===== src/rtl/des_byte_framer.sv =====
// rtl/des_byte_framer.sv - byte-to-block framer around a DES decrypt core
// Optional block counter enabled by defining DES_FRAMER_BLKCNT_EN.
module des_byte_framer #(
  parameter int unsigned CORE_LAT = 1
) (
  input  logic        clk,
  input  logic        rst,
  input  logic        key_we,
  input  logic [63:0] key_in,
  input  logic        in_valid,
  input  logic [7:0]  in_data,
  output logic        in_ready,
  output logic        out_valid,
  output logic [7:0]  out_data,
  input  logic        out_ready,
  output logic [63:0] core_in,
  output logic [63:0] core_key,
  input  logic [63:0] core_out,
`ifdef DES_FRAMER_BLKCNT_EN
  output logic [15:0] blk_cnt,
`endif
  output logic        busy
);

  typedef enum logic [1:0] {FILL, WAIT, DRAIN} state_t;

  state_t      state, state_nx;
  logic [2:0]  byte_cnt;
  logic [3:0]  wait_cnt;
  logic [63:0] sreg;
  logic        in_fire, out_fire, wait_done;

  // Handshake outputs are forced low while reset is held, even before the
  // state register has returned to FILL.
  assign in_ready  = (state == FILL) && !rst;
  assign out_valid = (state == DRAIN) && !rst;
  assign busy      = !rst && ((state != FILL) || (byte_cnt != 3'd0));
  assign out_data  = sreg[63:56];

  assign in_fire   = in_valid && in_ready;
  assign out_fire  = out_valid && out_ready;
  assign wait_done = (state == WAIT) && (wait_cnt == 4'(CORE_LAT - 1));

  always_ff @(posedge clk) begin
    if (rst) state <= FILL;
    else     state <= state_nx;
  end

  always_comb begin
    state_nx = state;
    case (state)
      FILL:    if (in_fire && byte_cnt == 3'd7)  state_nx = WAIT;
      WAIT:    if (wait_done)                    state_nx = DRAIN;
      DRAIN:   if (out_fire && byte_cnt == 3'd7) state_nx = FILL;
      default: state_nx = FILL;
    endcase
  end

  // byte_cnt counts accepted bytes in FILL and sent bytes in DRAIN; both
  // phases end on a wrap to 0, which is what FILL expects on re-entry.
  always_ff @(posedge clk) begin
    if (rst) begin
      byte_cnt <= 3'd0;
      wait_cnt <= 4'd0;
      core_in  <= 64'd0;
      core_key <= 64'd0;
      sreg     <= 64'd0;
    end else begin
      if (in_fire) begin
        core_in[{~byte_cnt, 3'b000} +: 8] <= in_data;
        byte_cnt <= byte_cnt + 3'd1;
      end
      if (out_fire) begin
        sreg     <= {sreg[55:0], 8'h00};
        byte_cnt <= byte_cnt + 3'd1;
      end
      if (state == WAIT) wait_cnt <= wait_cnt + 4'd1;
      else               wait_cnt <= 4'd0;
      if (wait_done) sreg <= core_out;
      if (key_we && state == FILL && byte_cnt == 3'd0) core_key <= key_in;
    end
  end

`ifdef DES_FRAMER_BLKCNT_EN
  always_ff @(posedge clk) begin
    if (rst)                                       blk_cnt <= 16'd0;
    else if (out_fire && byte_cnt == 3'd7)         blk_cnt <= blk_cnt + 16'd1;
  end
`endif

endmodule


===== config.mk =====
export PLATFORM = asap7
export DESIGN_NAME = des_byte_framer
export DESIGN_NICKNAME = d
export VERILOG_FILES = /design/src/rtl/des_byte_framer.sv
export SDC_FILE = /design/constraint.sdc
export NUM_CORES = 1
export LEC_CHECK = 0
export BUFFER_PORTS_ARGS = -buffer_cell BUFx2_ASAP7_75t_R
export CORE_MARGIN = 2
export CORE_UTILIZATION = 49
export CORNER = WC
export DETAILED_ROUTE_END_ITERATION = 12
export PLACE_DENSITY_LB_ADDON = 0.2
export SETUP_SLACK_MARGIN = 15.0
export SLEW_MARGIN = 15
export SYNTH_ARGS = -nofsm -noshare
export SYNTH_HDL_FRONTEND = slang
export SYNTH_SLANG_ARGS = --single-unit

===== constraint.sdc =====
# times in ps, capacitances in fF
create_clock -name clk -period 368 [get_ports clk]
set_input_delay 55.2 -clock clk [delete_from_list [all_inputs] [get_ports clk]]
set_output_delay 55.2 -clock clk [all_outputs]
set_load 3 [all_outputs]

==> summary.md, run 1 <==
| Metric | Value |
|---|---|
| Global-route wire length before repair | `6120 µm` |
| Final min period | `435 ps` |
| Reg2reg path depth | `9` |
| Die height | `21.1 µm` |
| Worst hold-check path type | `input pin to flip-flop` |
| WP data required | `313 ps` |
| Clock-pin slew on the worst setup and hold paths | `24 ps` |
| Status | `finished with violations` |
| Setup slack after layout | `-66.6 ps` |
| Reg2Reg Setup Slack | `-62 ps` |
| Clock tree buffer depth | `3` |
| Crit-path leading delay family | `flip-flops` |
| Final setup vio count | `196` |
| DRT iter0 DRCs | `219` |
| Hold_sp | `core_out[2]` |
| Vias per std cell | `6.59` |
| CTS tree | `built` |
| Place WS | `12.2 ps` |
| Syn nets | `1,260` |
| CP bufs+invs | `2` |
| Setup crit end kind | `output pin` |
| Violated checks | `setup timing` |
| Top Ports | `280` |
| Sequential share of the synthesized area | `0.409` |
| Hold Path Depth | `5` |
| Arrival @ worst endpoint | `379 ps` |
| Total Routing Usage GR | `0.104` |
| Area growth syn-to-layout | `49.1%` |
| Routed Antenna Nets | `0` |
| Crit path cell chain | `AND3x4, BUFx6f, AOI21x1, BUFx3` |
| Die Area | `445 µm²` |
| Worst R2R End | `core_key[12]` |
| Syn. warnings | `1` |
| MaxCap Viol Count | `0` |
| Largest net degree at the start of global routing | `68` |
| Post-Syn Instances | `1,119` |
| Max VDD drop | `2940 µV` |
| Worst slew margin | `0.275` |
| Core box area | `285 µm²` |
| Starting Density | `0.504` |
| Post-Route WL | `4480 µm` |
| Slew @ Worst Pin | `232 ps` |
| 1st-pass router iterations | `6` |
| Pwr Density | `5790 nW/µm²` |
| Detail Placement HPWL | `2450 µm` |
| Avg Synthesized Cell Area | `0.128 µm²` |
| Root Driver | `BUFx4` |
| Diode count | `0` |
| Hold Path End | `sreg[2]` |
| Worst reg2reg startpoint | `state[1]` |
| Routed len/inst | `2.26 µm` |
| Yosys cell types | `30` |
| Final-report max-slew violation count | `0` |
| Vias in the first global route | `11.5k` |
| RSZ-0062 raised after global routing | `yes` |
| CP max FO | `4` |
| Clock skew | `11.0 ps` |
| Vias | `13.1k` |
| Hold Fails Final Rpt | `0` |
| Startpoint class of the critical path | `flip-flop` |
| CTS buffer count | `26` |
| Width of the die | `21.1 µm` |
| Htree depth | `1` |
| Clock sink total | `201` |
| Lkg Pwr | `3460 nW` |
| Nets | `1,981` |
| Std-Cell Rows | `62` |
| Critical Path Slowest Stage Cell | `DFFHQNx1` |
| Crit path depth | `4` |
| Worst skew pair latency | `143 ps` |
| Residual DRC | `0` |
| Mapped Area | `143 µm²` |
| Fmax | `2300 MHz` |
| Share of cells above drive strength 1 | `0.541` |
| Final period util | `1.18` |
| Routability-driven placement congestion ratio | `0.556` |
| Kind of critical path | `flip-flop to output pin` |
| Largest stage delay on the critical path | `102 ps` |
| Grt total ovfl | `0` |
| FF+latch count, synth | `201` |
| PortBufs | `279` |
| Fillers | `1,256` |
| Final Util | `0.751` |
-- cell usage in the layout (no fill, tap or decap), types with 25 or more instances in the layout --
| cell | Yosys | routed |
|---|---|---|
| AND3x1 | 68 | 67 |
| AO21x1 | 53 | 53 |
| AOI21x1 | 66 | 66 |
| AOI22x1 | 56 | 56 |
| BUFx12f | 7 | 54 |
| BUFx2 | 40 | 642 |
| BUFx3 | 32 | 106 |
| BUFx6f | 70 | 50 |
| BUFx8 | 0 | 25 |
| DFFHQNx1 | 201 | 201 |
| INVx1 | 198 | 197 |
| NAND2x1 | 80 | 71 |
| NOR2x1 | 67 | 67 |
| OA211x2 | 64 | 64 |
| OR3x1 | 66 | 66 |
-- repair_timing --
| item | 4_1_cts | 5_1_grt |
|---|---|---|
| pin swaps | 13 | 41 |
| gates cloned | 33 | 20 |
| resized for setup | 156 | 193 |
| hold buffers | 307 | 23 |
| hold endpoints to repair | 179 | 27 |
| endpoints found under the setup margin | 123 | 331 |
| setup buffers | 28 | 109 |
-- synthesized netlist by cell type, drive strengths merged --
cell | n | area (µm²)
OR4 | 2 | 0.204
NAND3 | 1 | 0.292
OR3 | 66 | 5.77
BUF | 151 | 18.0
OAI21 | 1 | 0.117
AOI21 | 66 | 7.70
AO21 | 68 | 6.17
INV | 200 | 8.81
AND4 | 7 | 0.714
AND5 | 2 | 0.583
DFFHQN | 201 | 58.6
OA211 | 64 | 7.46
OA21 | 1 | 0.102
AND2 | 13 | 1.20
XOR2 | 2 | 0.321
NOR2 | 67 | 5.86
AOI22 | 56 | 8.16
AND3 | 69 | 6.05
NAND2 | 81 | 7.14
AO32 | 1 | 0.117
-- cell type report --
cell class	instances	area [µm²]	area share
clock buffer	47	6.49	0.0304
inverter	200	8.84	0.0413
multi-input combinational	567	58.7	0.275
sequential	201	58.6	0.274
tap	124	3.62	0.0169
timing repair buffer	844	77.5	0.362
-- metrics by stage --
stage | power [mW] | std cells | setup TNS (ps) | instance area (µm²) | hold WS (ps)
after floorplan | 0.705 | 1119 | 0 | 143 | 67.8
after global placement | 0.716 | 1424 | 0 | 155 | 95.9
after detailed placement | 0.717 | 1424 | 0 | 155 | 95.5
after CTS | 1.20 | 1839 | -4032 | 197 | 0.105
after global routing | 1.27 | 1983 | -9953 | 214 | 1.86
final | 1.24 | 1983 | -8436 | 214 | 9.38
-- state kept, by name (all words and copies together), names as in the netlist --
name and cells:
sreg 64, wait_cnt 4, byte_cnt 3, core_key 64, core_in 64, state 2
-- worst max path at each step --
stage | startpoint | to | slack [ps]
6_report | state[1] | busy | -67
5_1_grt | state[1] | busy | -84
4_1_cts | state[1] | busy | -77
3_5_place_dp | state[1] | core_in[4] | 12
3_3_place_gp | state[0] | sreg[42] | 14
2_1_floorplan | byte_cnt[2] | core_key[50] | 10
-- worst min-delay path, cell delays in order --
cell and delay, ps:
BUFx2 24, BUFx2 27, BUFx2 28, NAND2x1 19
AOI21x1 17
-- report_power, final --
part	switching (mW)	leakage (nW)	internal (mW)	total, mW
registers	0.0110	525	0.536	0.547
clock network	0.184	116	0.250	0.434
logic	0.113	2810	0.141	0.257
total	0.308	3460	0.927	1.24
-- per-layer routing --
layer  vias up  track usage  routed length, µm
M4         245       0.0438                533
M3        1007        0.215               2240
M6           0            0                  0
M7           -            0                  0
M1        5003            -                  -
M5           4       0.0298                228
M2        6813        0.215               1480
-- cells by family (layout without fill, tap and decap cells) --
logic type                count (synthesis)  count (layout)  synth area share
DFF                                     201             201             0.409
and+or+nand+nor                         308             308             0.194
AOI/OAI and AO/OA                       257             257             0.208
xor gates and xnor gates                  2               2           0.00224
buffers and inverters                   351            1091             0.187
No activity file was read; power rests on OpenSTA's default activity.
==> run 2, diff against run 1 <==
--- a/config.mk
+++ b/config.mk
@@ -6,7 +6,7 @@
 export NUM_CORES = 1
 export LEC_CHECK = 0
 export BUFFER_PORTS_ARGS = -buffer_cell BUFx2_ASAP7_75t_R
-export CORE_MARGIN = 2
+export CORE_MARGIN = 1.5
 export CORE_UTILIZATION = 49
 export CORNER = WC
 export DETAILED_ROUTE_END_ITERATION = 12
==> summary.md, run 2 (synthesis results as in run 1) <==
| Metric | Value |
|---|---|
| Status | `finished with violations` |
| Violated checks | `setup timing` |
| 1st-pass router iterations | `4` |
| Largest stage delay on the critical path | `92 ps` |
| Kind of critical path | `flip-flop to output pin` |
| Worst hold-check path type | `input pin to flip-flop` |
| Vias per std cell | `6.41` |
| Crit path top cell by count | `BUFx3` |
| Commonest non-fill, non-tap cells in the layout | `658 x BUFx2, 201 x DFFHQNx1, 198 x INVx1` |
| Grt total ovfl | `0` |
| Share of cells above drive strength 1 | `0.546` |
| RSZ-0062 raised after global routing | `yes` |
| Hold_sp | `core_out[58]` |
| Detail Placement HPWL | `2260 µm` |
| Clock skew | `12.3 ps` |
| Total Routing Usage GR | `0.104` |
| Routed Antenna Nets | `0` |
| Area growth syn-to-layout | `43.5%` |
| Residual DRC | `0` |
| Worst skew pair latency | `142 ps` |
| CTS buffer count | `26` |
| Clock-pin slew on the worst setup and hold paths | `24 ps` |
| Die Area | `404 µm²` |
| Routed len/inst | `2.02 µm` |
| Width of the die | `20.1 µm` |
| Post-Route WL | `3900 µm` |
| Final period util | `1.17` |
| Vias | `12.4k` |
| DRT iter0 DRCs | `191` |
| Final min period | `431 ps` |
| CTS tree | `built` |
| Final Instance Area | `206 µm²` |
| Htree depth | `1` |
| Largest net degree at the start of global routing | `73` |
| Hold Path End | `sreg[58]` |
| PortBufs | `279` |
| Reg2reg path depth | `9` |
| M2 Routed Length | `1330 µm` |
| Reg2Reg Setup Slack | `-50 ps` |
| Worst slew margin | `0.302` |
| Starting Density | `0.502` |
| Final-report max-slew violation count | `0` |
| Critical Path Slowest Stage Cell | `DFFHQNx1` |
| Clock tree buffer depth | `3` |
| Lkg Pwr | `3060 nW` |
| Vias in the first global route | `11.4k` |
| Top flop regs | `core_in x64, core_key x64, sreg x64` |
| Nets | `1,928` |
| MaxCap Viol Count | `0` |
| Max VDD drop | `2800 µV` |
| CP max FO | `3` |
| M3 wire length | `1980 µm` |
| Final setup vio count | `160` |
| Post-DP Area | `155 µm²` |
| Hold Path Depth | `5` |
| WP data required | `313 ps` |
| Hold Fails Final Rpt | `0` |
| Setup crit end kind | `output pin` |
| Die height | `20.1 µm` |
| Diode count | `0` |
| Std-Cell Rows | `62` |
| Hold slack | `6.29 ps` |
| M4 wire length | `371 µm` |
| Fmax | `2320 MHz` |
| Pwr Density | `5990 nW/µm²` |
| Clock sink total | `201` |
| Worst R2R End | `sreg[56]` |
| Top Ports | `280` |
| Slew @ Worst Pin | `223 ps` |
| Crit path cell chain | `BUFx3, INVx2, BUFx6f, AND3x1, BUFx3` |
| Startpoint class of the critical path | `flip-flop` |
| Commonest non-fill, non-tap cell in the layout | `BUFx2` |
| Global-route wire length before repair | `5650 µm` |
| Root Driver | `BUFx4` |
| Core box area | `286 µm²` |
| Worst reg2reg startpoint | `state[1]` |
| Arrival @ worst endpoint | `376 ps` |
| Setup slack after layout | `-63.3 ps` |
| Routability-driven placement congestion ratio | `0.558` |
## run 2: cell types whose count changed in the layout (fill, tap and decap cells not counted), moves of 16 or more
cell / change
BUFx6f: -20
NAND2x2: +34
BUFx12f: -22
BUFx3: -25
NAND2x1: -34
BUFx2: +16
## run 2: metrics by stage
step / worst slack, ps / cells / utilization / total power [mW] / setup TNS, ps
final: -63.3 / 1931 / 0.720 / 1.23 / -4600
after global routing: -79.3 / 1931 / 0.720 / 1.26 / -6366
after CTS: -67.3 / 1815 / 0.671 / 1.19 / -2476
after detailed placement: -6.76 / 1424 / 0.543 / 0.715 / -113
after global placement: -0.769 / 1424 / 0.543 / 0.715 / -1.91
after floorplan: 9.85 / 1119 / - / 0.705 / 0
## run 2: worst max path at each step
stage          cells after the start      endpoint         from
3_3_place_gp                       6       sreg[3]     state[0]
3_5_place_dp                       6      sreg[34]     state[0]
4_1_cts                            5     out_valid     state[1]
2_1_floorplan                      7  core_key[50]  byte_cnt[2]
5_1_grt                            5     out_valid     state[1]
6_report                           5     out_valid     state[1]
## run 2: final cells by class
class	count	area, µm²
inverters	200	8.81
clock buffers	48	6.47
well taps	124	3.62
fillers	1321	79.9
repair buffers	791	67.4
flip-flops and latches	201	58.6
multi-input cells	567	60.8
## run 2: power by group
group | total [mW] | leakage (nW) | internal [mW] | switching (mW)
Sequential | 0.548 | 525 | 0.536 | 0.0123
Combinational | 0.254 | 2420 | 0.138 | 0.114
Clock | 0.429 | 114 | 0.247 | 0.182
Total | 1.23 | 3060 | 0.921 | 0.308
## run 2: layer usage
metal | vias to the layer above | global-route usage | share of wire
M1 | 4898 | - | -
M2 | 6453 | 0.220 | 0.34
M3 | 793 | 0.221 | 0.51
M4 | 228 | 0.0308 | 0.095
M5 | 2 | 0.0343 | 0.057
M6 | 2 | 0 | 0
M7 | - | 0 | 0.00051
## run 2: timing repair
item	in CTS	in global routing
hold buffers	303	24
setup buffers	27	88
endpoints found under the hold margin	179	27
cloned	13	8
pin swaps	69	49
gates resized for setup	99	158
setup endpoints to repair	173	326
## run 2: critical path: cells and delay by family, from the launching register on
kind / cells / cell delay, ps
flops: 1 / 92
simple gates: 1 / 33
buf+inv: 4 / 108
==> run 3, diff against run 2 <==
--- a/config.mk
+++ b/config.mk
@@ -7,7 +7,7 @@
 export LEC_CHECK = 0
 export BUFFER_PORTS_ARGS = -buffer_cell BUFx2_ASAP7_75t_R
 export CORE_MARGIN = 1.5
-export CORE_UTILIZATION = 49
+export CORE_UTILIZATION = 50
 export CORNER = WC
 export DETAILED_ROUTE_END_ITERATION = 12
 export PLACE_DENSITY_LB_ADDON = 0.2
==> constraint.sdc (replaced) <==
# times in ps, capacitances in fF
create_clock -name clk -period 540 [get_ports clk]
set_input_delay 81 -clock clk [delete_from_list [all_inputs] [get_ports clk]]
set_output_delay 81 -clock clk [all_outputs]
set_load 3 [all_outputs]
==> summary.md, run 3 (synthesis results as in run 1) <==
| Metric | Value |
|---|---|
| Final min period | `496 ps` |
| Final period util | `0.918` |
| M4 wire length | `305 µm` |
| Std-Cell Rows | `62` |
| Routability-driven placement congestion ratio | `0.556` |
| Total Routing Usage GR | `0.0902` |
| PostCTS Resize Cnt | `0` |
| CTS tree | `built` |
| Startpoint class of the critical path | `flip-flop` |
| Core box area | `283 µm²` |
| CTS buffer count | `25` |
| Final-report max-slew violation count | `0` |
| Setup slack after layout | `44.1 ps` |
| Starting Density | `0.507` |
| WP data required | `459 ps` |
| Post-Route WL | `3140 µm` |
| Diode count | `0` |
| Root Driver | `BUFx4` |
| Crit path cell chain | `AND2x4, AOI21x1, BUFx2` |
| Final setup vio count | `0` |
| Fillers | `1,493` |
| MaxCap Viol Count | `0` |
| 1st-pass router iterations | `5` |
| CP bufs+invs | `1` |
| PortBufs | `279` |
| Worst skew pair latency | `138 ps` |
| Final Util | `0.601` |
| Lkg Pwr | `2220 nW` |
| Pwr Density | `4520 nW/µm²` |
| Status | `finished clean` |
| Clock sink total | `201` |
| Critical Path Slowest Stage Cell | `DFFHQNx1` |
| Setup crit end kind | `output pin` |
| Vias per std cell | `6.54` |
| Fmax | `2020 MHz` |
| Vias | `10.5k` |
| Clock-pin slew on the worst setup and hold paths | `24 ps` |
| Crit-path leading delay family | `flip-flops` |
| Hold Fails Final Rpt | `0` |
| Final Instance Area | `170 µm²` |
| Die height | `19.9 µm` |
| Detail Placement HPWL | `2110 µm` |
| Global-route wire length before repair | `4730 µm` |
| M2 Routed Length | `1170 µm` |
| DRT iter0 DRCs | `310` |
| Max VDD drop | `1860 µV` |
| Slew @ Worst Pin | `243 ps` |
| Nets | `1,607` |
| Vias in the first global route | `9,645` |
| Setup Buffers After CTS | `0` |
| Arrival @ worst endpoint | `415 ps` |
| P_int | `0.579 mW` |
| Largest net degree at the start of global routing | `83` |
| Routed Antenna Nets | `0` |
| P_sw | `0.188 mW` |
| Die Area | `397 µm²` |
| Grt total ovfl | `0` |
| Commonest non-fill, non-tap cells in the layout | `467 x BUFx2, 201 x DFFHQNx1, 198 x INVx1` |
| Clk pwr share | `0.361` |
| Place WS | `86.8 ps` |
| Htree depth | `1` |
| Commonest non-fill, non-tap cell in the layout | `BUFx2` |
| Logic pwr share | `0.152` |
| RSZ-0062 raised after global routing | `no` |
| Kind of critical path | `flip-flop to output pin` |
| Residual DRC | `0` |
| CP max FO | `20` |
| Share of cells above drive strength 1 | `0.416` |
| Largest stage delay on the critical path | `120 ps` |
| Width of the die | `19.9 µm` |
| Worst slew margin | `0.240` |
| Hold slack | `7.22 ps` |
| Top Ports | `280` |
| # hold bufs at CTS | `138` |
| M3 wire length | `1450 µm` |
| Post-DP Area | `151 µm²` |
| Sequential share of power | `0.487` |
| Top flop regs | `core_in x64, core_key x64, sreg x64` |
| Worst hold-check path type | `input pin to flip-flop` |
| Routed len/inst | `1.95 µm` |
| Area growth syn-to-layout | `18.7%` |
| Clock skew | `9.15 ps` |
| Clock tree buffer depth | `3` |
| Sw frac | `0.245` |
| Setup TNS | `0 ps` |
## run 3: cell types whose count changed in the layout (fill, tap and decap cells not counted), sizes merged
| cell | delta |
|---|---|
| BUF | -324 |
## run 3: power groups by stage
| stage | Clock [mW] | Sequential (mW) | Combinational (mW) |
|---|---|---|---|
| 2_1_floorplan | 0 | 0.385 | 0.0961 |
| 3_3_place_gp | 0 | 0.386 | 0.0994 |
| 3_5_place_dp | 0 | 0.386 | 0.0996 |
| 4_1_cts | 0.282 | 0.375 | 0.114 |
| 5_1_grt | 0.295 | 0.375 | 0.122 |
| 6_report | 0.278 | 0.375 | 0.117 |
## run 3: worst paths after layout
kind                                    from            to  slack [ps]  depth (start not counted)
worst max-delay path             byte_cnt[1]          busy          44                          3
worst min-delay path            core_out[45]      sreg[45]           7                          4
worst max register to register   byte_cnt[1]  core_key[24]          88                          5
worst min register to register      sreg[44]      sreg[52]          94                          3
## run 3: per-layer routing
metal	up-vias	GRT usage	share of wire
M5	0	0.0331	0.066
M2	5445	0.202	0.37
M7	-	0	0
M6	0	0	0
M3	617	0.176	0.46
M1	4254	-	-
M4	199	0.0308	0.097
## run 3: layout make-up
type | count | area [µm²] | share of cell area
Sequential cell | 201 | 58.6 | 0.344
Clock buffer | 44 | 6.07 | 0.0356
Multi-Input combinational cell | 567 | 58.0 | 0.341
Inverter | 200 | 8.81 | 0.0517
Timing Repair Buffer | 471 | 35.1 | 0.206
Tap cell | 124 | 3.62 | 0.0212
## run 3: metrics by stage
step                      instances  total power, mW
after floorplan                1119            0.481
after global placement         1385            0.485
after detailed placement       1385            0.485
after CTS                      1567            0.770
after global routing           1607            0.792
final                          1607            0.769
## run 3: tightest hold or removal path, stage by stage
cell and delay (ps):
BUFx2 23, BUFx2 29, AOI22x1 17, AOI21x1 15
